File: src/rtl/preload_free_queue.sv
// Circular free-list of identifiers, preloaded with 0, STRIDE, 2*STRIDE, ... on reset and flush.
// Optional sticky drop/underflow flag Err is enabled by defining FREEQ_ERRCHK_EN.
module preload_free_queue #(
  parameter int WIDTH  = 4,
  parameter int DEPTH  = 4,
  parameter int STRIDE = 4
) (
  input  logic                       Clk,
  input  logic                       Rest,
  input  logic                       Rable,
  output logic [WIDTH-1:0]           Dout,
  output logic [WIDTH-1:0]           PreOut,
  input  logic                       Wable0,
  input  logic [WIDTH-1:0]           Din0,
  input  logic                       Wable1,
  input  logic [WIDTH-1:0]           Din1,
  input  logic                       Clean,
  output logic                       Full,
  output logic                       Empty,
  output logic [$clog2(DEPTH+1)-1:0] Count
`ifdef FREEQ_ERRCHK_EN
  ,
  output logic                       Err
`endif
);

  localparam int PW = (DEPTH > 1) ? $clog2(DEPTH) : 1;
  localparam int CW = $clog2(DEPTH + 1);
  localparam logic [PW-1:0] LAST_IDX = PW'(DEPTH - 1);

  logic [WIDTH-1:0] mem_reg [DEPTH];
  logic [WIDTH-1:0] preload [DEPTH];
  logic [PW-1:0]    head_reg, tail_reg;
  logic [PW-1:0]    head_next, tail_next, w1_addr;
  logic [CW-1:0]    count_reg, count_next;
  logic [WIDTH-1:0] dout_reg;
  logic [CW:0]      free;
  logic             rd_fire, w0_fire, w1_fire;

  // Non-power-of-two depths need an explicit wrap rather than truncation.
  function automatic logic [PW-1:0] ptr_inc(input logic [PW-1:0] p);
    return (p == LAST_IDX) ? '0 : p + 1'b1;
  endfunction

  generate
    for (genvar gi = 0; gi < DEPTH; gi++) begin : g_preload
      assign preload[gi] = WIDTH'(gi * STRIDE);
    end
  endgenerate

  assign rd_fire = Rable & (count_reg != '0);
  // A slot vacated by this cycle's pop may be refilled in the same cycle.
  assign free    = (CW+1)'(DEPTH) - {1'b0, count_reg} + {{CW{1'b0}}, rd_fire};
  assign w0_fire = Wable0 & (free != '0);
  assign w1_fire = Wable1 & (free > {{CW{1'b0}}, w0_fire});
  assign w1_addr = w0_fire ? ptr_inc(tail_reg) : tail_reg;

  always_comb begin
    head_next = rd_fire ? ptr_inc(head_reg) : head_reg;
    tail_next = tail_reg;
    if (w0_fire && w1_fire)
      tail_next = ptr_inc(ptr_inc(tail_reg));
    else if (w0_fire || w1_fire)
      tail_next = ptr_inc(tail_reg);
    count_next = count_reg - CW'(rd_fire) + CW'(w0_fire) + CW'(w1_fire);
  end

  always_ff @(posedge Clk) begin
    if (Rest || Clean) begin
      for (int i = 0; i < DEPTH; i++)
        mem_reg[i] <= preload[i];
      head_reg  <= '0;
      tail_reg  <= '0;
      count_reg <= CW'(DEPTH);
      if (Rest)
        dout_reg <= '0;
    end else begin
      // Read-before-write: a pop and a return to the same slot see the old entry.
      if (rd_fire)
        dout_reg <= mem_reg[head_reg];
      if (w0_fire)
        mem_reg[tail_reg] <= Din0;
      if (w1_fire)
        mem_reg[w1_addr] <= Din1;
      head_reg  <= head_next;
      tail_reg  <= tail_next;
      count_reg <= count_next;
    end
  end

`ifdef FREEQ_ERRCHK_EN
  logic err_reg;
  always_ff @(posedge Clk) begin
    if (Rest)
      err_reg <= 1'b0;
    else if ((Wable0 & ~w0_fire) | (Wable1 & ~w1_fire) | (Rable & Empty))
      err_reg <= 1'b1;
  end
  assign Err = err_reg;
`endif

  assign Dout   = dout_reg;
  assign PreOut = mem_reg[head_reg];
  assign Count  = count_reg;
  assign Full   = (count_reg == CW'(DEPTH));
  assign Empty  = (count_reg == '0);

endmodule

File: config.mk
export PLATFORM = asap7
export DESIGN_NAME = preload_free_queue
export DESIGN_NICKNAME = d
export VERILOG_FILES = /design/src/rtl/preload_free_queue.sv
export SDC_FILE = /design/constraint.sdc
export NUM_CORES = 1
export LEC_CHECK = 0
export BUFFER_PORTS_ARGS = -buffer_cell BUFx3_ASAP7_75t_R
export CORE_MARGIN = 2.5
export CORE_UTILIZATION = 63
export CORNER = TC
export CTS_BUF_LIST = BUFx8_ASAP7_75t_R
export DETAILED_ROUTE_END_ITERATION = 8
export HOLD_SLACK_MARGIN = 6.0
export PLACE_DENSITY = 0.85
export RECOVER_POWER = 50
export SLEW_MARGIN = 10
export SYNTH_ARGS = -nofsm -noshare
export SYNTH_HDL_FRONTEND = slang
export SYNTH_SLANG_ARGS = --single-unit
File: constraint.sdc
# times in ps, capacitances in fF
create_clock -name Clk -period 580 [get_ports Clk]
set_input_delay 58 -clock Clk [delete_from_list [all_inputs] [get_ports Clk]]
set_output_delay 58 -clock Clk [all_outputs]
set_load 2 [all_outputs]
Word level (Yosys, flattened, before mapping)
Memories as Yosys holds them, arrays and structs flattened. A register that Yosys moved wholly into a read port is not among the register bits.
Cells that the tools add are included.
{ "word_totals": {"ff_bits": 11, "latch_bits": 0, "mem_bits_rw": 16, "mem_bits_ro": 0, "input_bits": 14, "output_inout_bits": 13, "elab_cells": 58, "memories": 1} }
{ "op_classes": {"add_sub_neg": 8, "n_mul": 0, "n_div": 0, "n_lt_le_gt_ge": 1, "eq_ne": 5, "shift": 0, "mux": 25, "bitwise_logic": 3, "n_reduce_logical": 11} }
{ "mem_list": {"columns": ["memory", "words", "word_bits", "rd", "rd_clocked_by_memory_dff", "wr", "line", "source"], "rows": [
  ["mem_reg", 4, 4, 1, 1, 4, "31", "logic [WIDTH-1:0] mem_reg [DEPTH];"]
]} }
{ "ops": {"columns": ["op", "n"], "rows": [
  ["2-bit 2-to-1 mux", 10],
  ["4-bit 2-to-1 mux", 5],
  ["1-bit 2-to-1 mux", 10],
  ["4-bit OR reduction", 2],
  ["2-bit by 1-bit adder with 2-bit output, second input constant", 3],
  ["3-bit by 1-bit adder with 3-bit output", 2],
  ["2-bit == test, second input constant", 3],
  ["4-bit by 1-bit adder with 4-bit output", 1],
  ["4-bit by 1-bit greater-than comparator with 1-bit output", 1],
  ["2-bit nonzero test", 2],
  ["4-bit nonzero test", 1],
  ["3-bit by 3-bit subtractor with 4-bit output, first input constant", 1],
  ["1-bit bitwise AND", 3],
  ["3-bit == test, second input constant", 1],
  ["3-bit logical NOT", 1],
  ["3-bit nonzero test", 1],
  ["3-bit by 1-bit subtractor with 3-bit output", 1],
  ["1-bit logical OR", 2],
  ["2-bit inequality test, second input constant", 1],
  ["2-bit AND reduction", 1],
  ["1-bit logical AND", 1]
]} }

Logic depth before layout (Yosys ltp)
Gate-level depths: netlist of the first run.
{ "logic_depth": {"ltp_word": 12, "ltp_mapped": 10, "depth_no_buf": 10} }

Least setup slack after synthesis of the first run
OpenSTA, ideal clock, no wires.
{ "synth_timing": {"kind": "register to register", "start": "reg count_reg[1] (netlist: Count[1])", "end": "reg count_reg[2] (netlist: Count[2])", "setup_time_ps": 21.0, "arrival_ps": 327.6, "required_time_ps": 559.0, "slack_ps": 231.4, "stages_incl_launch_ff": 10, "n_path_buf": 0, "period_less_slack_ps": 348.6, "cell_sequence": "DFFHQNx1 AND3x1 OR2x2 XNOR2x2 FAx1 INVx1 FAx1 XNOR2x2 XNOR2x2 NAND2x1"} }
{ "synth_via": {"elab_chain_cells": 8, "elab_cells_between_ends": 11, "classes_between": "add/sub (5); order compare (1); bitwise (3); reduce/logical (2)"} }
{ "synth_lines": {"columns": ["item", "line", "source"], "rows": [
  ["start: declaration", "35", "logic [CW-1:0] count_reg, count_next;"],
  ["start signal: assignment", "74", "count_reg <= CW'(DEPTH);"],
  ["start signal: assignment", "87", "count_reg <= count_next;"],
  ["parallel branches: the longest is 7 deep, another holds 3-bit by 3-bit subtractor with 4-bit output", null, null],
  ["3-bit by 1-bit adder with 3-bit output (*)", "65", "count_next = count_reg - CW'(rd_fire) + CW'(w0_fire) + CW'(w1_fire);"]
]} }
Mark *: on every way between the ends.
A chain may end at the register's enable or synchronous reset.

Worst setup path in the final report of the first run
Same ends and word-level chain as after synthesis.

==> results of run 1 <==
## layer usage
metal,vias up,share of wire (%),track usage [%]
M7,-,0,0
M6,0,0,0
M5,0,5.5,1.89
M4,20,8.2,2.08
M3,95,49,9.37
M2,930,38,9.58
M1,676,-,-
## how the worst max path moves through the flow
stage / start / to / slack [ps]
finish: Count[1]$_SDFF_PP0_ / Count[2]$_SDFF_PP1_ / 206
global route: Count[1]$_SDFF_PP0_ / Count[2]$_SDFF_PP1_ / 194
CTS: Count[0]$_SDFF_PP0_ / Count[2]$_SDFF_PP1_ / 225
detailed placement: Count[0]$_SDFF_PP0_ / Count[2]$_SDFF_PP1_ / 225
global placement: Count[0]$_SDFF_PP0_ / Count[2]$_SDFF_PP1_ / 232
floorplan: Count[1]$_SDFF_PP0_ / Count[2]$_SDFF_PP1_ / 231
## critical path, stage by stage, from the launching register on
cell	delay, ps
DFFHQNx1	76
INVx1	31
AND4x1	35
AO221x1	55
INVx5	16
FAx1	24
INVx1	17
FAx1	25
XNOR2x2	42
XNOR2x2	27
NAND2x1	10
## cells in the mapped netlist (all sizes together)
master,number,area [um2]
INV,35,1.68
AND2,4,0.350
AND5,1,0.117
OA31,1,0.219
NOR3,2,0.452
AO21,11,0.962
BUF,8,0.656
AO221,2,0.306
OR2,3,0.262
OR4,1,0.102
NOR2,8,0.700
XOR2,2,0.321
OR3,7,0.612
FA,2,0.408
AOI211,2,0.350
OA211,13,1.52
OAI21,3,0.350
AO22,1,0.131
DFFHQN,29,8.46
NAND2,10,0.875
AO222,9,1.57
OA222,1,0.175
OA21,6,0.612
AO31,1,0.233
AND3,9,0.802
MAJ,1,0.131
XNOR2,7,1.14
AND4,2,0.204
AOI21,1,0.117
## through the flow
step                      area (um2)  utilization, %  cells  worst slack (ps)  power (uW)
after floorplan                 23.8               -    182               231         135
after global placement          26.7            73.7    244               232         149
after detailed placement        26.7            73.7    244               225         150
after CTS                       28.0            77.2    252               225         211
after global routing            27.8            76.8    252               194         215
final                           27.8            76.8    252               206         209
## cell type report
| cell class | instances | area [um2] |
|---|---|---|
| multi-input cells | 110 | 13.0 |
| flip-flops and latches | 29 | 8.46 |
| fillers | 183 | 8.40 |
| repair buffers | 26 | 2.17 |
| inverters | 35 | 1.65 |
| well taps | 44 | 1.28 |
| clock buffers | 7 | 1.22 |
| clock inverters | 1 | 0.0583 |
## power by group through the flow
| stage | logic, uW | registers [uW] | clock network [uW] |
|---|---|---|---|
| floorplan | 58.2 | 76.4 | 0 |
| global placement | 70.4 | 78.5 | 0 |
| detailed placement | 71.2 | 78.8 | 0 |
| CTS | 71.7 | 77.1 | 62.4 |
| global route | 72.9 | 77.2 | 64.7 |
| finish | 69.6 | 76.8 | 62.3 |
## cell families after synthesis
kind of cell / count (synthesis)
XOR/XNOR: 9
buffers and inverters: 43
adder cells (fa/ha/maj): 3
flip-flops: 29
AND/OR/NAND/NOR: 47
AO/OA/AOI/OAI: 51
==> results.cfg, run 1 <==
[setup_path]
critPathKind = flip-flop to flip-flop
cp_data_required_time_ps = 611
start_kind = flip-flop
reg2reg_slack_ps = 206
cp_max_fo = 7
rr_worst_depth = 10
worstReg2RegStart = Count[1]$_SDFF_PP0_
crit_arrival_ps = 405
worstSetupEndpointType = flip-flop
r2r_end = Count[2]$_SDFF_PP1_

[drt]
ant_nets = 0
vias_per_cell = 6.83
route.detailed.drc = 0
wl_m4_um = 39
drt_pass1_iterations = 3
dr_wl_m3_um = 230
m2Wirelength_um = 178
wl_per_cell_um = 1.88
vias = 1721
drt-initial-drc-count = 68
drt_wl_total_um = 474

[cts]
htree_num_levels = 2
clockBufferDepth = 2
cts.clk_slew.worst_paths_ps = 13
cts_sinks = 29
cts_resized = 0
postCtsSetupBuffers = 0
clk_latency_ps = 46
hold_buffers = 0
cts_made_buffers = 5
root_buffer = BUFx8
cts_tree = done

[sta]
post-route-min-period_ps = 374
fin_skew_ps = 1.65
setup_viol = 0
slew_headroom_pct = 55.7
rsz0062_at_grt = false
max_freq_mhz = 2680
hold_viol = 0
setup_tns_ps = 0
worstMarginPinSlew_ps = 142
drv_slew = 0
hold_ws_ps = 39.8
period_share_pct = 64.4

[pwr]
switching_share_pct = 29.8
p_int_uw = 147
seq_power_share_pct = 36.8
vdd.ir_drop.worst_v = 0.00320
power.density_mw_per_mm2 = 7500
p_switching_uw = 62.2
p_leak_uw = 0.0251
comb_power_share_pct = 33.3
clock_power_share_pct = 29.8

[hold_path]
hold-path-cell-count = 2
hold_path_class = primary input to flip-flop
hold_end = mem_reg[2][3]$_DFFE_PP_
hp-start = Din1[3]

[global_routing]
grt_max_degree = 19
overflow = 0
grt_pass1_wl_um = 759
grt_pass1_vias = 1606
grt.total_usage_pct = 4.72

[final_layout]
most-common-layout-cells = INVx1 (33), DFFHQNx1 (29), BUFx3 (19)
largest_reg_flops = 16
syn_to_final_growth_pct = 17.0
insertedDiodeCount = 0
drive_above_1_share_pct = 40.9
final_common_cell = INVx1
final_nets = 223

[floorplan]
io_pins = 27
die_y_um = 11.1
fp.coreArea_um2 = 36.2
dieArea_um2 = 124
row_count = 22
die_width_um = 11.1
start_util_pct = 65.7

[synthesis]
syn_inst = 182
ys_warn_count = 1
ys_ff_latch = 29
synth_comb_area_leader = compound AO/OA/AOI/OAI gates
synthAdderAreaFrac_pct = 2.27
yosys.area_share.simple_pct = 18.8
ys_seq_area_share_pct = 35.5
synth_xor_area_share_pct = 6.12
synth.avg_cell_area_um2 = 0.131
synth_compound_area_share_pct = 27.5
syn-cell-area_um2 = 23.8
synth.distinct_cells = 36
syn_nets = 198

[placement]
gp_congestion = 0.496
port_buffers = 26
hpwlAfterDp_um = 381

[status]
status = finished clean

[job]
cap_viol_max_count = 0
Power figures use the tool's default switching activity.
==> run 2: changes to the inputs <==
ABC_AREA = 1   (was unset)
CORE_UTILIZATION = 60   (was 63)
PLACE_DENSITY = 0.8   (was 0.85)
clock period = 360 ps   (was 580 ps; I/O delays follow)
==> run 2 against run 1 <==
Effect of this change:
- first-iteration DRC count down 47%
- critical path depth up 1
- final cell count up 33%
- via count up 14%
- design area up 17%
==> results.cfg, run 2 <==
[cts]
root_buffer = BUFx8
htree_num_levels = 2
cts_sinks = 29
cts_tree = done
postCtsSetupBuffers = 0
cts.clk_slew.worst_paths_ps = 14
clk_latency_ps = 46
cts_resized = 0
hold_buffers = 0
clockBufferDepth = 2
cts_made_buffers = 5

[drt]
vias = 1960
drt_pass1_iterations = 2
drt_wl_total_um = 510
route.detailed.drc = 0
wl_per_cell_um = 1.53
ant_nets = 0
vias_per_cell = 5.87
drt-initial-drc-count = 36

[placement]
port_buffers = 26
gp_congestion = 0.532
placed_cells = 326
pre_cts_ws_ps = 17.6
hpwlAfterDp_um = 452

[sta]
period_share_pct = 94.0
max_freq_mhz = 2960
drv_slew = 0
fin_skew_ps = 1.79
setup_tns_ps = 0
post-route-min-period_ps = 338
setup_slack_ps = 21.7
hold_ws_ps = 15.6
worstMarginPinSlew_ps = 76.6
slew_headroom_pct = 76.1
setup_viol = 0
rsz0062_at_grt = false
hold_viol = 0

[synthesis]
synth_top_cell_by_area = DFFHQNx1
synth_area_leaders = DFFHQNx1 (30%), NAND2x1 (13%), NOR2x1 (12%)
async_flop_share_pct = 0
ys_seq_area_share_pct = 30.2
synth_top_area_share_pct = 30.2
syn-cell-area_um2 = 28.0
ys.flop_type = DFFHQNx1
synth.avg_cell_area_um2 = 0.111
synth_most_common_cell = INVx1
synth_commonest_cells = INVx1 (45), NAND2x1 (42), NOR2x1 (39)
synth.distinct_cells = 23
ys_warn_count = 1
syn_nets = 269
syn_inst = 253
ys_ff_latch = 29

[setup_path]
critPathKind = flip-flop to flip-flop
worstSetupEndpointType = flip-flop
crit_top_cell = INVx1
cp_data_required_time_ps = 403
cp_max_fo = 5
cp_slowest_cell = DFFHQNx1
path_delay_family = simple AND/OR/NAND/NOR gates
crit_arrival_ps = 381
cpPeakStageDelay_ps = 71
cp_cell_sequence = NOR2x2 > INVx1 > NOR2x1 > NOR2x1 > INVx1 > AOI21x1 > FAx1 > INVx1 > FAx1 > AND3x1 > OR3x1
critPathBufInv = 3
start_kind = flip-flop

[floorplan]
start_util_pct = 64.0
io_pins = 27
die_y_um = 11.8
die_width_um = 11.8
fp.coreArea_um2 = 43.7
row_count = 24
dieArea_um2 = 140

[pwr]
p_int_uw = 213
p_leak_uw = 0.0284
vdd.ir_drop.worst_v = 0.00259
power.density_mw_per_mm2 = 9690
comb_power_share_pct = 31.9
clock_power_share_pct = 31.9
p_switching_uw = 104
seq_power_share_pct = 36.2
switching_share_pct = 32.7

[hold_path]
hold_path_class = primary input to flip-flop

[final_layout]
final_nets = 301
most-common-layout-cells = INVx1 (45), NAND2x1 (43), NOR2x1 (39)
drive_above_1_share_pct = 20.6
insertedDiodeCount = 0
final_util_pct = 74.8
syn_to_final_growth_pct = 16.8
stdcell_count = 334
largest_reg_flops = 16
final_common_cell = INVx1

[status]
status = finished clean

[global_routing]
grt.total_usage_pct = 4.71
overflow = 0
grt_pass1_vias = 1853
grt_max_degree = 10
grt_pass1_wl_um = 846

[job]
cap_viol_max_count = 0
==> run 2: cell types whose count changed after synthesis, moves of 10 or more <==
cell and delta:
OA211x2 -13, INVx1 +14, NOR2x1 +31, AO21x1 +10, NAND2x1 +32, AOI21x1 +16
==> run 2: per-stage QoR <==
| stage | area (um2) | total power, uW |
|---|---|---|
| after floorplan | 28.0 | 199 |
| after global placement | 31.7 | 222 |
| after detailed placement | 31.7 | 222 |
| after CTS | 32.9 | 322 |
| after global routing | 32.7 | 328 |
| final | 32.7 | 317 |
==> run 2: worst reg2reg max path, delay by kind of cell, from the launching register on <==
family | cells | stage delay (ps)
adders and majority gates | 2 | 57
DFF | 1 | 71
buffers and inverters | 3 | 61
AOI/OAI and AO/OA | 1 | 33
and+or+nand+nor | 5 | 113
==> run 2: per-layer routing <==
layer / wire [um] / track usage [%] / vias up
M1: - / - / 843
M2: 209 / 10.4 / 1017
M3: 234 / 8.92 / 79
M4: 37 / 1.59 / 21
M5: 29 / 2.04 / 0
M6: 0 / 0 / 0
M7: 0 / 0 / -
==> run 2: final timing paths <==
kind,start,slack [ps],depth (start not counted),endpoint
min reg2reg,Dout[0]$_SDFFCE_PP0P_,63,2,Dout[0]$_SDFFCE_PP0P_
min,Din1[3],16,3,mem_reg[1][3]$_DFFE_PP_
max,Count[0]$_SDFF_PP0_,22,11,Count[2]$_SDFF_PP1_
max reg2reg,Count[0]$_SDFF_PP0_,22,11,Count[2]$_SDFF_PP1_
==> run 2: cell type report <==
type	instances	area, um2
sequential	29	8.46
clock buffer	7	1.22
tap	48	1.40
inverter	48	2.19
fill	266	11.0
clock inverter	1	0.0583
multi-input combinational	172	17.0
timing repair buffer	29	2.36
==> run 2: power groups by stage <==
stage	Sequential, uW	Combinational [uW]	Clock, uW
after floorplan	115	83.9	0
after global placement	117	104	0
after detailed placement	118	105	0
after CTS	115	105	102
after global routing	115	107	106
final	115	101	101
==> run 2: kinds of logic (layout without fill, tap and decap cells) <==
group / after synthesis / after routing / synth area share (%)
simple gates: 113 / 113 / 37.4
compound gates: 53 / 53 / 19.8
buf+inv: 52 / 85 / 8.85
flops: 29 / 29 / 30.2
fa+ha+maj: 2 / 2 / 1.46
xor+xnor: 4 / 4 / 2.29
==> run 3: changes to the inputs <==
clock period = 330 ps   (was 360 ps; I/O delays follow)
==> run 3 against run 2 <==
Effect of this change:
- hold slack worse by 1.3 ps
- via count is 3.6% higher
- utilization is 2.0 points higher
- critical path depth is 1 higher
- die area stayed put
- routed wire length is 6.9% higher
- register-to-register slack worse by 12 ps
- count of clock-buffer cells in the layout is 2 lower
- global-route usage hardly changed
- critical path type unchanged
- critical endpoint unchanged
- largest power group is now combinational logic
==> results.cfg, run 3 (same netlist as run 2, synthesis figures left out) <==
[status]
status = finished clean

[placement]
pre_cts_ws_ps = 7.83
hpwlAfterDp_um = 451
port_buffers = 26
gp_congestion = 0.541
placed_area_um2 = 32.0

[setup_path]
critPathKind = flip-flop to flip-flop
cp_max_fo = 4
crit_start = Count[2]$_SDFF_PP1_
worstSetupEndpointType = flip-flop
cp_data_required_time_ps = 365
rr_worst_depth = 12
r2r_end = Count[2]$_SDFF_PP1_
worstReg2RegStart = Count[2]$_SDFF_PP1_
start_kind = flip-flop
reg2reg_slack_ps = 10
crit_arrival_ps = 355
worstSetupEndpoint = Count[2]$_SDFF_PP1_

[sta]
fin_skew_ps = 2.04
max_freq_mhz = 3120
hold_ws_ps = 14.2
post-route-min-period_ps = 320
slew_headroom_pct = 78.9
period_share_pct = 97.1
hold_viol = 0
worstMarginPinSlew_ps = 67.7
drv_slew = 0
setup_viol = 0
setup_slack_ps = 9.60

[cts]
cts_made_buffers = 5
cts_sinks = 29
clk_latency_ps = 47
htree_num_levels = 2
clockBufferDepth = 2
cts_tree = done
hold_buffers = 0
cts.clk_slew.worst_paths_ps = 14
root_buffer = BUFx8

[hold_path]
hold_path_class = primary input to flip-flop
hp-start = Din1[3]

[drt]
route.detailed.drc = 0
wl_m4_um = 38
vias = 2031
wl_per_cell_um = 1.59
m2Wirelength_um = 228
drt_wl_total_um = 545
vias_per_cell = 5.94
dr_wl_m3_um = 255
drt_pass1_iterations = 2
ant_nets = 0
drt-initial-drc-count = 20

[final_layout]
final_nets = 309
largest_reg_flops = 16
syn_to_final_growth_pct = 19.8
final_common_cell = INVx1
stdcell_area_um2 = 33.6
drive_above_1_share_pct = 24.5
most-common-layout-cells = INVx1 (44), NAND2x1 (41), NOR2x1 (39)
final_util_pct = 76.7
insertedDiodeCount = 0

[floorplan]
dieArea_um2 = 140
die_width_um = 11.8
fp.coreArea_um2 = 43.7
row_count = 24
io_pins = 27
die_y_um = 11.8
start_util_pct = 64.0

[pwr]
vdd.ir_drop.worst_v = 0.00354
power.density_mw_per_mm2 = 10200
p_leak_uw = 0.0304

[job]
cap_viol_max_count = 0

[global_routing]
grt_pass1_wl_um = 857
grt.total_usage_pct = 4.72
grt_max_degree = 12
grt_pass1_vias = 1918
overflow = 0
==> run 3: final cells by class <==
class | instances | area, um2
clock inverter | 3 | 0.160
clock buffer | 5 | 0.875
timing repair buffer | 37 | 3.30
fill | 246 | 10.2
sequential | 29 | 8.49
multi-input combinational | 172 | 17.1
tap | 48 | 1.40
inverter | 48 | 2.22
==> run 3: metal layers <==
layer  global-route usage, %  vias up  share of wire (%)
M1                         -      859                  -
M2                      10.6     1072                 42
M3                      9.20       81                 47
M4                      1.50       19                7.0
M5                      1.51        0                4.2
M6                         0        0                  0
M7                         0        -                  0
==> run 3: how the worst min path moves through the flow <==
stage | end | slack (ps) | cells after the start
finish | mem_reg[0][3]$_DFFE_PP_ | 14 | 3
global route | mem_reg[0][3]$_DFFE_PP_ | 14 | 3
CTS | mem_reg[1][3]$_DFFE_PP_ | 14 | 3
detailed placement | Dout[0]$_SDFFCE_PP0P_ | 63 | 2
global placement | Dout[0]$_SDFFCE_PP0P_ | 63 | 2
floorplan | mem_reg[1][2]$_DFFE_PP_ | 40 | 2
==> run 3: what timing repair did <==
item                                    in CTS  in global routing
setup buffers                                0                  4
endpoints found under the setup margin       0                 10
resized for setup                            0                  3
hold endpoints to repair                     0                  0
==> run 3: report_power, final <==
| group | leakage [uW] | switching [uW] | internal, uW | total (uW) |
|---|---|---|---|---|
| Combinational | 0.0226 | 72.4 | 53.4 | 126 |
| Sequential | 0.00648 | 7.08 | 117 | 124 |
| Clock | 0.00132 | 39.0 | 53.4 | 92.4 |
==> run 3: metrics by stage <==
| stage | power [uW] | TNS [ps] | instances |
|---|---|---|---|
| after detailed placement | 246 | 0 | 330 |
| after floorplan | 217 | 0 | 253 |
| final | 342 | 0 | 342 |
| after CTS | 336 | 0 | 338 |
| after global placement | 246 | 0 | 330 |
| after global routing | 352 | -0.240 | 342 |
==> run 3: critical path, stage by stage, from the launching register on <==
cell	delay, ps
DFFHQNx2	68
BUFx6f	26
INVx5	8
NAND2x2	14
NOR2x2	14
NOR2x1	18
INVx1	14
AOI21x1	16
FAx1	26
INVx1	20
FAx1	36
AND3x1	31
OR3x1	16
